===== src/rtl/fpq_pkg.sv =====
// Shared definitions for the TT/RC link scheduler: state encoding, queue indices, length width.
package fpq_pkg;

   localparam int LEN_W = 8;

   // Queue indices: RC0/RC1 are bit positions in req_rc/grant_rc.
   localparam int Q_RC0 = 0;
   localparam int Q_RC1 = 1;
   localparam int Q_TT  = 2;

   typedef enum logic [1:0] {
      ST_IDLE    = 2'b00,
      ST_TT_TX   = 2'b01,
      ST_RC_TX   = 2'b10,
      ST_BLOCKED = 2'b11
   } state_t;

   // A zero length still occupies one bit time on the link.
   function automatic logic [LEN_W-1:0] eff_len(input logic [LEN_W-1:0] len);
      logic [LEN_W-1:0] r;
      r = len;
      if (len == '0) r = {{(LEN_W-1){1'b0}}, 1'b1};
      return r;
   endfunction

endpackage


===== src/rtl/fpq_cycle_timer.sv =====
// Schedule-cycle position counter plus window and guard-band distances derived from it.
module fpq_cycle_timer
   import fpq_pkg::*;
#(
   parameter int CYCLE_LEN = 200,
   parameter int TT_OFFSET = 0,
   parameter int TT_WIN    = 64
) (
   input  logic             clk_10MHz,
   input  logic             rst,
   input  logic             bit_tick,
   output logic [LEN_W-1:0] cyc_pos,
   output logic             tt_window,
   output logic [8:0]       win_left,
   output logic [8:0]       gap
);

   localparam logic [8:0]       WIN_LO  = 9'(TT_OFFSET);
   localparam logic [8:0]       WIN_HI  = 9'(TT_OFFSET + TT_WIN);
   localparam logic [8:0]       WIN_LEN = 9'(TT_WIN);
   localparam logic [8:0]       CYC     = 9'(CYCLE_LEN);
   localparam logic [LEN_W-1:0] LAST    = LEN_W'(CYCLE_LEN - 1);

   logic [8:0] pos9;
   logic [8:0] rel;

   assign pos9 = {1'b0, cyc_pos};
   // Positions before the window wrap to >= 257 in 9 bits, so one compare covers both edges.
   assign rel       = pos9 - WIN_LO;
   assign tt_window = (rel < WIN_LEN);
   assign win_left  = WIN_HI - pos9;
   assign gap       = (pos9 > WIN_LO) ? (WIN_LO + CYC - pos9) : (WIN_LO - pos9);

   // Free-running position, advancing once per link bit time.
   always_ff @(posedge clk_10MHz or posedge rst) begin
      if (rst)           cyc_pos <= '0;
      else if (bit_tick) cyc_pos <= (cyc_pos == LAST) ? '0 : cyc_pos + 1'b1;
   end

endmodule


===== src/rtl/fpq_link_scheduler.sv =====
// Time-aware scheduler: TT owns the link inside its window, RC queues share the rest
// round-robin, and only if the packet ends before the next window opens.
module fpq_link_scheduler
   import fpq_pkg::*;
#(
   parameter int CYCLE_LEN = 200,
   parameter int TT_OFFSET = 0,
   parameter int TT_WIN    = 64
) (
   input  logic        clk_10MHz,
   input  logic        rst,
   input  logic        bit_tick,
   input  logic        req_tt,
   input  logic [1:0]  req_rc,
   input  logic [7:0]  pkt_len_tt,
   input  logic [15:0] pkt_len_rc,
   output logic        grant_tt,
   output logic [1:0]  grant_rc,
   output logic        tx_done,
   output logic [1:0]  cur_state,
   output logic        tt_window,
   output logic        err_tt_oversize,
   output logic [7:0]  cyc_pos
);

   logic [8:0]       win_left;
   logic [8:0]       gap;
   state_t           state_q, state_d;
   logic [LEN_W-1:0] cnt_q, cnt_d;
   logic             rr_q, rr_d;          // index of the last-served RC queue
   logic             err_flag_q, err_flag_d;
   logic             grant_tt_d, tx_done_d, err_d;
   logic [1:0]       grant_rc_d;
   logic [LEN_W-1:0] len_tt, len_rc0, len_rc1;
   logic             fit_tt, fit0, fit1, pick;

   fpq_cycle_timer #(
      .CYCLE_LEN(CYCLE_LEN),
      .TT_OFFSET(TT_OFFSET),
      .TT_WIN   (TT_WIN)
   ) u_timer (
      .clk_10MHz(clk_10MHz),
      .rst      (rst),
      .bit_tick (bit_tick),
      .cyc_pos  (cyc_pos),
      .tt_window(tt_window),
      .win_left (win_left),
      .gap      (gap)
   );

   assign len_tt  = eff_len(pkt_len_tt);
   assign len_rc0 = eff_len(pkt_len_rc[7:0]);
   assign len_rc1 = eff_len(pkt_len_rc[15:8]);
   assign fit_tt  = ({1'b0, len_tt} <= win_left);
   assign fit0    = req_rc[Q_RC0] && ({1'b0, len_rc0} <= gap);
   assign fit1    = req_rc[Q_RC1] && ({1'b0, len_rc1} <= gap);
   // With both eligible, serve the one not served last; otherwise the sole eligible one.
   assign pick    = (fit0 && fit1) ? ~rr_q : fit1;

   assign cur_state = state_q;

   // Arbitration while the link is free, bit counting while it is owned.
   always_comb begin
      state_d    = state_q;
      cnt_d      = cnt_q;
      rr_d       = rr_q;
      err_flag_d = err_flag_q;
      grant_tt_d = grant_tt;
      grant_rc_d = grant_rc;
      tx_done_d  = 1'b0;
      err_d      = 1'b0;
      case (state_q)
         ST_TT_TX, ST_RC_TX: begin
            if (bit_tick) begin
               if (cnt_q == LEN_W'(1)) begin
                  state_d    = ST_IDLE;
                  cnt_d      = '0;
                  grant_tt_d = 1'b0;
                  grant_rc_d = 2'b00;
                  tx_done_d  = 1'b1;
               end else begin
                  cnt_d = cnt_q - 1'b1;
               end
            end
         end
         default: begin
            grant_tt_d = 1'b0;
            grant_rc_d = 2'b00;
            if (tt_window) begin
               state_d = ST_BLOCKED;
               if (req_tt && fit_tt) begin
                  state_d    = ST_TT_TX;
                  cnt_d      = len_tt;
                  grant_tt_d = 1'b1;
               end else if (req_tt && !err_flag_q) begin
                  err_d      = 1'b1;
                  err_flag_d = 1'b1;
               end
            end else if (fit0 || fit1) begin
               state_d    = ST_RC_TX;
               cnt_d      = pick ? len_rc1 : len_rc0;
               grant_rc_d = pick ? 2'b10 : 2'b01;
               rr_d       = pick;
            end else if (req_rc != 2'b00) begin
               state_d = ST_BLOCKED;
            end else begin
               state_d = ST_IDLE;
            end
         end
      endcase
      // Oversize reporting re-arms once the window closes.
      if (!tt_window) err_flag_d = 1'b0;
   end

   // State, counter and registered outputs; reset drops grants immediately.
   always_ff @(posedge clk_10MHz or posedge rst) begin
      if (rst) begin
         state_q         <= ST_IDLE;
         cnt_q           <= '0;
         rr_q            <= 1'b1;
         err_flag_q      <= 1'b0;
         grant_tt        <= 1'b0;
         grant_rc        <= 2'b00;
         tx_done         <= 1'b0;
         err_tt_oversize <= 1'b0;
      end else begin
         state_q         <= state_d;
         cnt_q           <= cnt_d;
         rr_q            <= rr_d;
         err_flag_q      <= err_flag_d;
         grant_tt        <= grant_tt_d;
         grant_rc        <= grant_rc_d;
         tx_done         <= tx_done_d;
         err_tt_oversize <= err_d;
      end
   end

endmodule


===== config.mk =====
export PLATFORM = asap7
export DESIGN_NAME = fpq_link_scheduler
export DESIGN_NICKNAME = d
export VERILOG_FILES = /design/src/rtl/fpq_pkg.sv /design/src/rtl/fpq_cycle_timer.sv /design/src/rtl/fpq_link_scheduler.sv
export SDC_FILE = /design/constraint.sdc
export NUM_CORES = 1
export LEC_CHECK = 0
export BUFFER_PORTS_ARGS = -buffer_cell BUFx4_ASAP7_75t_R
export CAP_MARGIN = 20
export CORE_ASPECT_RATIO = 1.5
export CORE_MARGIN = 3
export CORE_UTILIZATION = 55
export CORNER = TC
export CTS_BUF_LIST = BUFx8_ASAP7_75t_R BUFx16f_ASAP7_75t_R
export DETAILED_ROUTE_END_ITERATION = 6
export HOLD_SLACK_MARGIN = 6.0
export PLACE_DENSITY_LB_ADDON = 0.25
export SLEW_MARGIN = 40
export SYNTH_ARGS = -nofsm -noshare
export SYNTH_HDL_FRONTEND = slang
export SYNTH_SLANG_ARGS = --single-unit
export TNS_END_PERCENT = 30

===== constraint.sdc =====
# times in ps, capacitances in fF
create_clock -name clk_10MHz -period 578 [get_ports clk_10MHz]
set_input_delay 28.9 -clock clk_10MHz [delete_from_list [all_inputs] [get_ports clk_10MHz]]
set_output_delay 28.9 -clock clk_10MHz [all_outputs]
set_load 2 [all_outputs]

==> flow_metrics.env, run 1 <==
export IMPL_grt_pass1_vias=3188
export IMPL_max_cap_viol_count=0
export IMPL_pwr_density_cell_nw_per_um2=10600
export IMPL_cp_required_ps=620
export IMPL_io_pin_count=46
export IMPL_placed_cells=467
export IMPL_internal_power_mw=0.282
export IMPL_num_fill_cells=441
export IMPL_detail_route_drc_violations=0
export IMPL_non_filler_instance_count_after_layout=472
export IMPL_setup_total_negative_slack_ps=0
export IMPL_drt_iter0_drc=87
export IMPL_worstSkewPairLatency_ps=48
export IMPL_postSynth_topFlopCell="DFFASRHQNx1_ASAP7_75t_R"
export IMPL_post_synthesis_compound_gate_area_fraction_pct=34.0
export IMPL_cts_post_setup_buffers_inserted=0
export IMPL_rsz0062_at_grt="no"
export IMPL_maximum_number_of_pins_on_one_net_before_global_route_repair=26
export IMPL_io_buf_count=45
export IMPL_ff2ff_path_depth=12
export IMPL_slew_headroom_pct=71.0
export IMPL_total_power_mw=0.515
export IMPL_routed_wl_mm=1.03
export IMPL_status="finished, final reports clean"
export IMPL_power_share_combinational_pct=72.1
export IMPL_clkPwrFrac_pct=6.9
export IMPL_layout_area_seq_um2=9.48
export IMPL_cts_tree="done"
export IMPL_final_period_minus_worst_setup_slack_ps=511
export IMPL_max_vdd_ir_drop_uv=2490
export IMPL_max_clock_freq_mhz=1960
export IMPL_yosysTopAreaCellShare_pct=23.2
export IMPL_swShare_pct=45.1
export IMPL_timing_critical_path_fanout_max=17
export IMPL_yosysUniqueCellTypes=44
export IMPL_grt_first_pass_wirelength_mm=1.56
export IMPL_worstReg2RegStart="u_timer.cyc_pos[7]"
export IMPL_synth_area_per_cell_um2=0.124
export IMPL_num_rows=38
export IMPL_fp_dieArea_um2=216
export IMPL_area_used_by_multi_input_combinational_logic_um2=28.1
export IMPL_cellLeakagePower_nw=35.9
export IMPL_timing_max_transition_violations_final=0
export IMPL_antenna_violating_nets_post_route=0
export IMPL_period_share_pct=88.4
export IMPL_n_antenna_cell=0
export IMPL_ys_seq_elements=25
export IMPL_cts_hold_fix_buffers=0
export IMPL_cts_root_to_sink_buffers=2
export IMPL_dr_total_vias=3451
export IMPL_wire_per_inst_um=2.17
export IMPL_setup_viol=0
export IMPL_synthAdderAreaFrac_pct=0.963
export IMPL_die_h_um=16.6
export IMPL_drive_gt1_share_pct=36.4
export IMPL_startpoint_type="flip-flop"
export IMPL_synthDominantAreaCellType="DFFASRHQNx1_ASAP7_75t_R"
export IMPL_cts_h_tree_depth=1
export IMPL_hp_class="primary input to asynchronous set/reset pin"
export IMPL_crit_path_end_kind="flip-flop"
export IMPL_clock_slew_seen_by_the_registers_of_the_worst_setup_and_hold_paths_ps=20
export IMPL_critical_path_max_stage_delay_ps=87
export IMPL_first_pass_iters=3
export IMPL_post_synth_and_or_nand_nor_area_fraction_pct=25.9
export IMPL_power_switching_mw=0.232
export IMPL_critPathSlowestCell="DFFASRHQNx1_ASAP7_75t_R"
export IMPL_grt_total_usage_pct=5.55
export IMPL_synth_area_leaders="DFFASRHQNx1_ASAP7_75t_R 23%, AO21x1_ASAP7_75t_R 6.8%, XNOR2x2_ASAP7_75t_R 5.9%, AND3x1_ASAP7_75t_R 4.7%, NAND2x1_ASAP7_75t_R 4.7%"
export IMPL_critical_path_arrival_ps=553
export IMPL_cts_resized=0
export IMPL_postSynth_asyncResetShare_pct=100
export IMPL_fp_dieW_um=13.0
export IMPL_clock_skew_ps=3.47
export IMPL_post_synth_instance_area_um2=40.9
export IMPL_xor_xnor_portion_of_the_synthesized_cell_area_pct=7.92
export IMPL_path_cells="BUFx3 -> AND4x1 -> OA31x2 -> XOR2x2 -> AND5x1 -> AO21x1 -> AOI21x1 -> AOI211x1 -> AO221x1 -> BUFx3 -> OR3x1 -> OA211x2"
export IMPL_critical_path_top_cell_by_count="BUFx3_ASAP7_75t_R"
export IMPL_worst_r2r_endpoint="cnt_q[0]"
export IMPL_starting_density_of_the_core_pct=57.2
export IMPL_syn2layout_area_growth_pct=18.8
export IMPL_placeableCoreArea_um2=71.5
export IMPL_syn_inst=329
export IMPL_clock_sinks=25
export IMPL_synth_comb_area_leader="compound AO/OA/AOI/OAI gates"
export IMPL_grt_overflow_total=0
export IMPL_timing_worst_setup_path_type="flip-flop to flip-flop"
export IMPL_gp_congestion=0.582
export IMPL_clock_root_buffer="BUFx8_ASAP7_75t_R"
export IMPL_inserted_clock_buffers=3
export IMPL_seqPwrFrac_pct=21.1
export IMPL_fraction_of_the_yosys_area_taken_by_sequential_cells_pct=23.2
export IMPL_setup_reg_to_reg_worst_slack_ps=67
export IMPL_half_perimeter_wire_length_of_the_detailed_placement_result_um=867
export IMPL_worstMarginPinSlew_ps=92.8
export IMPL_timing_final_hold_violations=0
export IMPL_routed_via_density=7.31
export IMPL_layout_nets=427
export IMPL_yosysWarnings=1
-- cell type report --
type                            count  share of cell area, %
Sequential cell                    25                   19.5
Timing Repair Buffer               55                   11.2
Inverter                           35                   3.27
Clock buffer                        3                   1.08
Tie cell                           25                   2.25
Multi-Input combinational cell    252                   57.9
Tap cell                           76                   4.57
Clock inverter                      1                  0.120
-- through the flow --
| step | area (µm²) | util [%] | setup WS (ps) | hold WS (ps) |
|---|---|---|---|---|
| detailed placement | 47.9 | 67.0 | 74.9 | 58.6 |
| finish | 48.5 | 67.9 | 66.9 | 11.7 |
| CTS | 48.5 | 67.8 | 73.4 | 7.23 |
| floorplan | 41.9 | - | 124 | 33.5 |
| global placement | 47.9 | 67.0 | 84.1 | 58.3 |
| global route | 48.5 | 67.9 | 49.4 | 14.4 |
-- cell usage in the layout (no fill, tap or decap), types with 2 or more instances in the layout --
cell type,Yosys,layout
AOI22x1_ASAP7_75t_R,3,3
BUFx8_ASAP7_75t_R,0,3
AO22x1_ASAP7_75t_R,4,4
AOI21x1_ASAP7_75t_R,10,10
NAND2x1_ASAP7_75t_R,22,22
OR4x1_ASAP7_75t_R,5,5
BUFx4_ASAP7_75t_R,0,45
XNOR2x2_ASAP7_75t_R,15,15
OA31x2_ASAP7_75t_R,2,2
MAJx2_ASAP7_75t_R,3,3
AO21x1_ASAP7_75t_R,32,32
OAI21x1_ASAP7_75t_R,6,6
OR5x1_ASAP7_75t_R,4,4
AOI221x1_ASAP7_75t_R,6,6
AND3x1_ASAP7_75t_R,22,22
AO221x1_ASAP7_75t_R,7,7
OA22x2_ASAP7_75t_R,5,5
OA211x2_ASAP7_75t_R,12,12
AND4x1_ASAP7_75t_R,8,8
AO32x1_ASAP7_75t_R,7,7
TIEHIx1_ASAP7_75t_R,1,25
NOR2x1_ASAP7_75t_R,4,4
OR2x2_ASAP7_75t_R,6,6
XOR2x2_ASAP7_75t_R,3,3
OR3x1_ASAP7_75t_R,19,19
AND2x2_ASAP7_75t_R,16,16
AND5x1_ASAP7_75t_R,2,2
BUFx3_ASAP7_75t_R,4,9
DFFASRHQNx1_ASAP7_75t_R,25,25
AOI211x1_ASAP7_75t_R,3,3
INVx1_ASAP7_75t_R,33,33
INVx2_ASAP7_75t_R,1,2
OA21x2_ASAP7_75t_R,17,17
-- state kept, by name, summed over array words and instances, names as in the netlist --
signal / cells
grant_tt: 1
cnt_q: 8
cur_state: 2
u_timer.cyc_pos: 8
rr_q: 1
err_tt_oversize: 1
tx_done: 1
grant_rc: 2
err_flag_q: 1
-- cell usage after synthesis (3+ instances only) --
cell type,number
BUFx2_ASAP7_75t_R,6
AO22x1_ASAP7_75t_R,4
OR4x1_ASAP7_75t_R,5
OA211x2_ASAP7_75t_R,12
DFFASRHQNx1_ASAP7_75t_R,25
AO32x1_ASAP7_75t_R,7
OR2x2_ASAP7_75t_R,6
AND2x2_ASAP7_75t_R,16
AND3x1_ASAP7_75t_R,22
OAI21x1_ASAP7_75t_R,6
AO221x1_ASAP7_75t_R,7
AOI21x1_ASAP7_75t_R,10
OA21x2_ASAP7_75t_R,17
NAND2x1_ASAP7_75t_R,22
INVx1_ASAP7_75t_R,33
AND4x1_ASAP7_75t_R,8
AO21x1_ASAP7_75t_R,32
OA22x2_ASAP7_75t_R,5
MAJx2_ASAP7_75t_R,3
AOI211x1_ASAP7_75t_R,3
XNOR2x2_ASAP7_75t_R,15
BUFx3_ASAP7_75t_R,4
OR3x1_ASAP7_75t_R,19
BUFx6f_ASAP7_75t_R,5
AOI22x1_ASAP7_75t_R,3
OR5x1_ASAP7_75t_R,4
XOR2x2_ASAP7_75t_R,3
AOI221x1_ASAP7_75t_R,6
NOR2x1_ASAP7_75t_R,4
-- critical path, delay by kind of cell (launching register included) --
kind / cells / cell delay [ps]
compound gates: 6 / 209
xor+xnor: 1 / 29
buf+inv: 2 / 78
flops: 1 / 87
simple gates: 3 / 97
-- power by group through the flow --
stage	combinational [mW]	clock, mW	sequential (mW)
after floorplan	0.341	0	0.0980
final	0.371	0.0353	0.109
after global placement	0.367	0	0.109
after detailed placement	0.369	0	0.110
after CTS	0.371	0.0352	0.109
after global routing	0.387	0.0370	0.111
-- cells by family after synthesis --
logic type                 after synthesis
AOI/OAI and AO/OA                      116
and+or+nand+nor                        113
buffers and inverters                   51
DFF                                     25
xor gates and xnor gates                20
adders and majority gates                3
other                                    1
-- per-layer routing --
layer	wire length, µm	GRT usage [%]	up-vias
M5	84	3.19	4
M3	577	12.8	201
M6	0	0	2
M1	-	-	1320
M2	273	9.03	1863
M4	89	1.68	61
M7	0	0	-
-- how the worst max path moves through the flow --
stage,slack (ps),endpoint,startpoint
4_1_cts,73,cnt_q[0],u_timer.cyc_pos[7]
3_5_place_dp,75,cnt_q[0],u_timer.cyc_pos[7]
5_1_grt,49,cnt_q[0],u_timer.cyc_pos[4]
6_report,67,cnt_q[0],u_timer.cyc_pos[7]
3_3_place_gp,84,cnt_q[0],u_timer.cyc_pos[1]
2_1_floorplan,124,cnt_q[3],u_timer.cyc_pos[6]
(Power assumes the default switching activity.)
==> run 2, diff against run 1 <==
Settings changed: CORE_ASPECT_RATIO 1.5 to default.
==> run 2 against run 1 <==
  * Power rose by 0.20%
  * Flip-flop and latch count did not move
  * Global-route usage barely moved
  * Core utilization fell by 0.98 points
  * Sequential share of layout area rose by 0.18 points
  * Combinational power barely moved
  * Register-to-register slack got worse by 3 ps
  * Non-clock buffer count fell by 1
  * Setup slack got worse by 2.9 ps
  * Critical path type unchanged
  * Critical endpoint is now cnt_q[5]
==> flow_metrics.env, run 2 (synthesis results as in run 1) <==
export IMPL_status="finished, final reports clean"
export IMPL_worstReg2RegStart="u_timer.cyc_pos[1]"
export IMPL_crit_path_end_kind="flip-flop"
export IMPL_critical_path_max_stage_delay_ps=90
export IMPL_hp_class="primary input to flip-flop"
export IMPL_timing_final_hold_violations=0
export IMPL_drt_iter0_drc=86
export IMPL_startpoint_type="flip-flop"
export IMPL_swShare_pct=45.0
export IMPL_holdCritStartpoint="req_tt"
export IMPL_cts_post_setup_buffers_inserted=0
export IMPL_cts_tree="done"
export IMPL_inserted_clock_buffers=3
export IMPL_max_clock_freq_mhz=1950
export IMPL_cts_resized=0
export IMPL_maximum_number_of_pins_on_one_net_before_global_route_repair=26
export IMPL_pwr_density_cell_nw_per_um2=10700
export IMPL_final_period_minus_worst_setup_slack_ps=514
export IMPL_period_share_pct=88.9
export IMPL_grt_overflow_total=0
export IMPL_clock_skew_ps=3.61
export IMPL_cts_root_to_sink_buffers=2
export IMPL_routed_via_density=7.57
export IMPL_fp_dieArea_um2=214
export IMPL_timing_max_transition_violations_final=0
export IMPL_grt_total_usage_pct=5.54
export IMPL_final_common_cell="BUFx4_ASAP7_75t_R"
export IMPL_worst_setup_path_startpoint="u_timer.cyc_pos[1]"
export IMPL_placed_cell_area_um2=47.5
export IMPL_critical_path_top_cell_by_count="AOI221x1_ASAP7_75t_R"
export IMPL_gp_congestion=0.571
export IMPL_non_filler_instance_count_after_layout=457
export IMPL_syn2layout_area_growth_pct=17.7
export IMPL_slew_headroom_pct=64.8
export IMPL_routed_wl_mm=1.01
export IMPL_die_h_um=14.6
export IMPL_antenna_violating_nets_post_route=0
export IMPL_half_perimeter_wire_length_of_the_detailed_placement_result_um=824
export IMPL_seqPwrFrac_pct=20.7
export IMPL_cp_required_ps=608
export IMPL_cellLeakagePower_nw=35.9
export IMPL_fp_dieW_um=14.6
export IMPL_layout_cells_most_common_list="45 x BUFx4_ASAP7_75t_R, 32 x INVx1_ASAP7_75t_R, 32 x AO21x1_ASAP7_75t_R"
export IMPL_placeableCoreArea_um2=71.9
export IMPL_critPathSlowestCell="DFFASRHQNx1_ASAP7_75t_R"
export IMPL_setup_total_negative_slack_ps=0
export IMPL_clock_sinks=25
export IMPL_clkPwrFrac_pct=7.1
export IMPL_worstMarginPinSlew_ps=113
export IMPL_detail_route_drc_violations=0
export IMPL_critical_path_arrival_ps=544
export IMPL_wire_per_inst_um=2.21
export IMPL_final_core_utilization_pct=66.9
export IMPL_path_cells="AND3x4 -> AO32x1 -> AOI221x1 -> XNOR2x2 -> OR4x1 -> AND2x2 -> AOI211x1 -> AO221x1 -> BUFx3 -> AOI221x1 -> AOI22x1"
export IMPL_worstSkewPairLatency_ps=48
export IMPL_dr_total_vias=3460
export IMPL_n_antenna_cell=0
export IMPL_clock_slew_seen_by_the_registers_of_the_worst_setup_and_hold_paths_ps=20
export IMPL_io_buf_count=45
export IMPL_io_pin_count=46
export IMPL_setup_viol=0
export IMPL_holdWs_ps=8.71
export IMPL_cts_hold_fix_buffers=0
export IMPL_power_switching_mw=0.232
export IMPL_timing_critical_path_fanout_max=10
export IMPL_max_vdd_ir_drop_uv=2920
export IMPL_cts_h_tree_depth=1
export IMPL_num_rows=31
export IMPL_clock_root_buffer="BUFx8_ASAP7_75t_R"
export IMPL_registers_with_the_most_flip_flops="cnt_q: 8 flops, u_timer.cyc_pos: 8 flops"
export IMPL_internal_power_mw=0.284
export IMPL_placed_cells=453
export IMPL_starting_density_of_the_core_pct=56.9
export IMPL_grt_pass1_vias=3251
export IMPL_layout_nets=426
export IMPL_grt_first_pass_wirelength_mm=1.57
export IMPL_max_cap_viol_count=0
export IMPL_rsz0062_at_grt="no"
export IMPL_timing_worst_setup_path_type="flip-flop to flip-flop"
export IMPL_power_share_combinational_pct=72.3
export IMPL_first_pass_iters=4
export IMPL_finish_instance_area_um2=48.1
export IMPL_drive_gt1_share_pct=36.5
==> run 2: cell count changes in the layout (fill, tap and decap cells not counted), sizes merged <==
cell  change
BUF       -1
==> run 2: worst paths after layout <==
check	slack [ps]	endpoint	cells after the start
worst max-delay path	64	cnt_q[5]	11
worst min-delay path	9	err_tt_oversize	2
worst max register to register	64	cnt_q[5]	11
worst min register to register	58	grant_tt	1
max in group asynchronous	512	rr_q	2
min in group asynchronous	9	u_timer.cyc_pos[7]	2
==> run 2: power groups by stage <==
stage	combinational, mW	clock [mW]	sequential [mW]
after floorplan	0.341	0	0.0980
after global placement	0.368	0	0.107
after detailed placement	0.370	0	0.108
after CTS	0.372	0.0370	0.107
after global routing	0.389	0.0384	0.109
final	0.373	0.0364	0.107
==> run 2: cell type report <==
class	instances	area (µm²)
clock buffers	3	0.525
clock inverters	1	0.0875
multi-input cells	252	28.1
repair buffers	54	5.38
tie cells	25	1.09
inverters	35	1.60
flip-flops and latches	25	9.48
well taps	62	1.81
fillers	404	23.8
==> run 2: critical path, delay by kind of cell, from the launching register on <==
| kind | cells | cell delay (ps) |
|---|---|---|
| buffers and inverters | 1 | 43 |
| DFF | 1 | 90 |
| and+or+nand+nor | 3 | 118 |
| xor gates and xnor gates | 1 | 45 |
| AOI/OAI and AO/OA | 6 | 198 |
==> run 2: per-layer routing <==
layer | global-route usage (%) | up-vias | routed length, µm
M1 | - | 1317 | -
M2 | 11.0 | 1871 | 324
M3 | 11.8 | 226 | 506
M4 | 1.53 | 44 | 105
M5 | 2.53 | 2 | 72
M6 | 0 | 0 | 0
M7 | 0 | - | 0
==> run 2: metrics by stage <==
step                      power, mW  worst slack (ps)
final                         0.516              64.0
after global routing          0.536              46.6
after CTS                     0.515              65.7
after detailed placement      0.478              63.5
after global placement        0.475              72.2
after floorplan               0.439               124
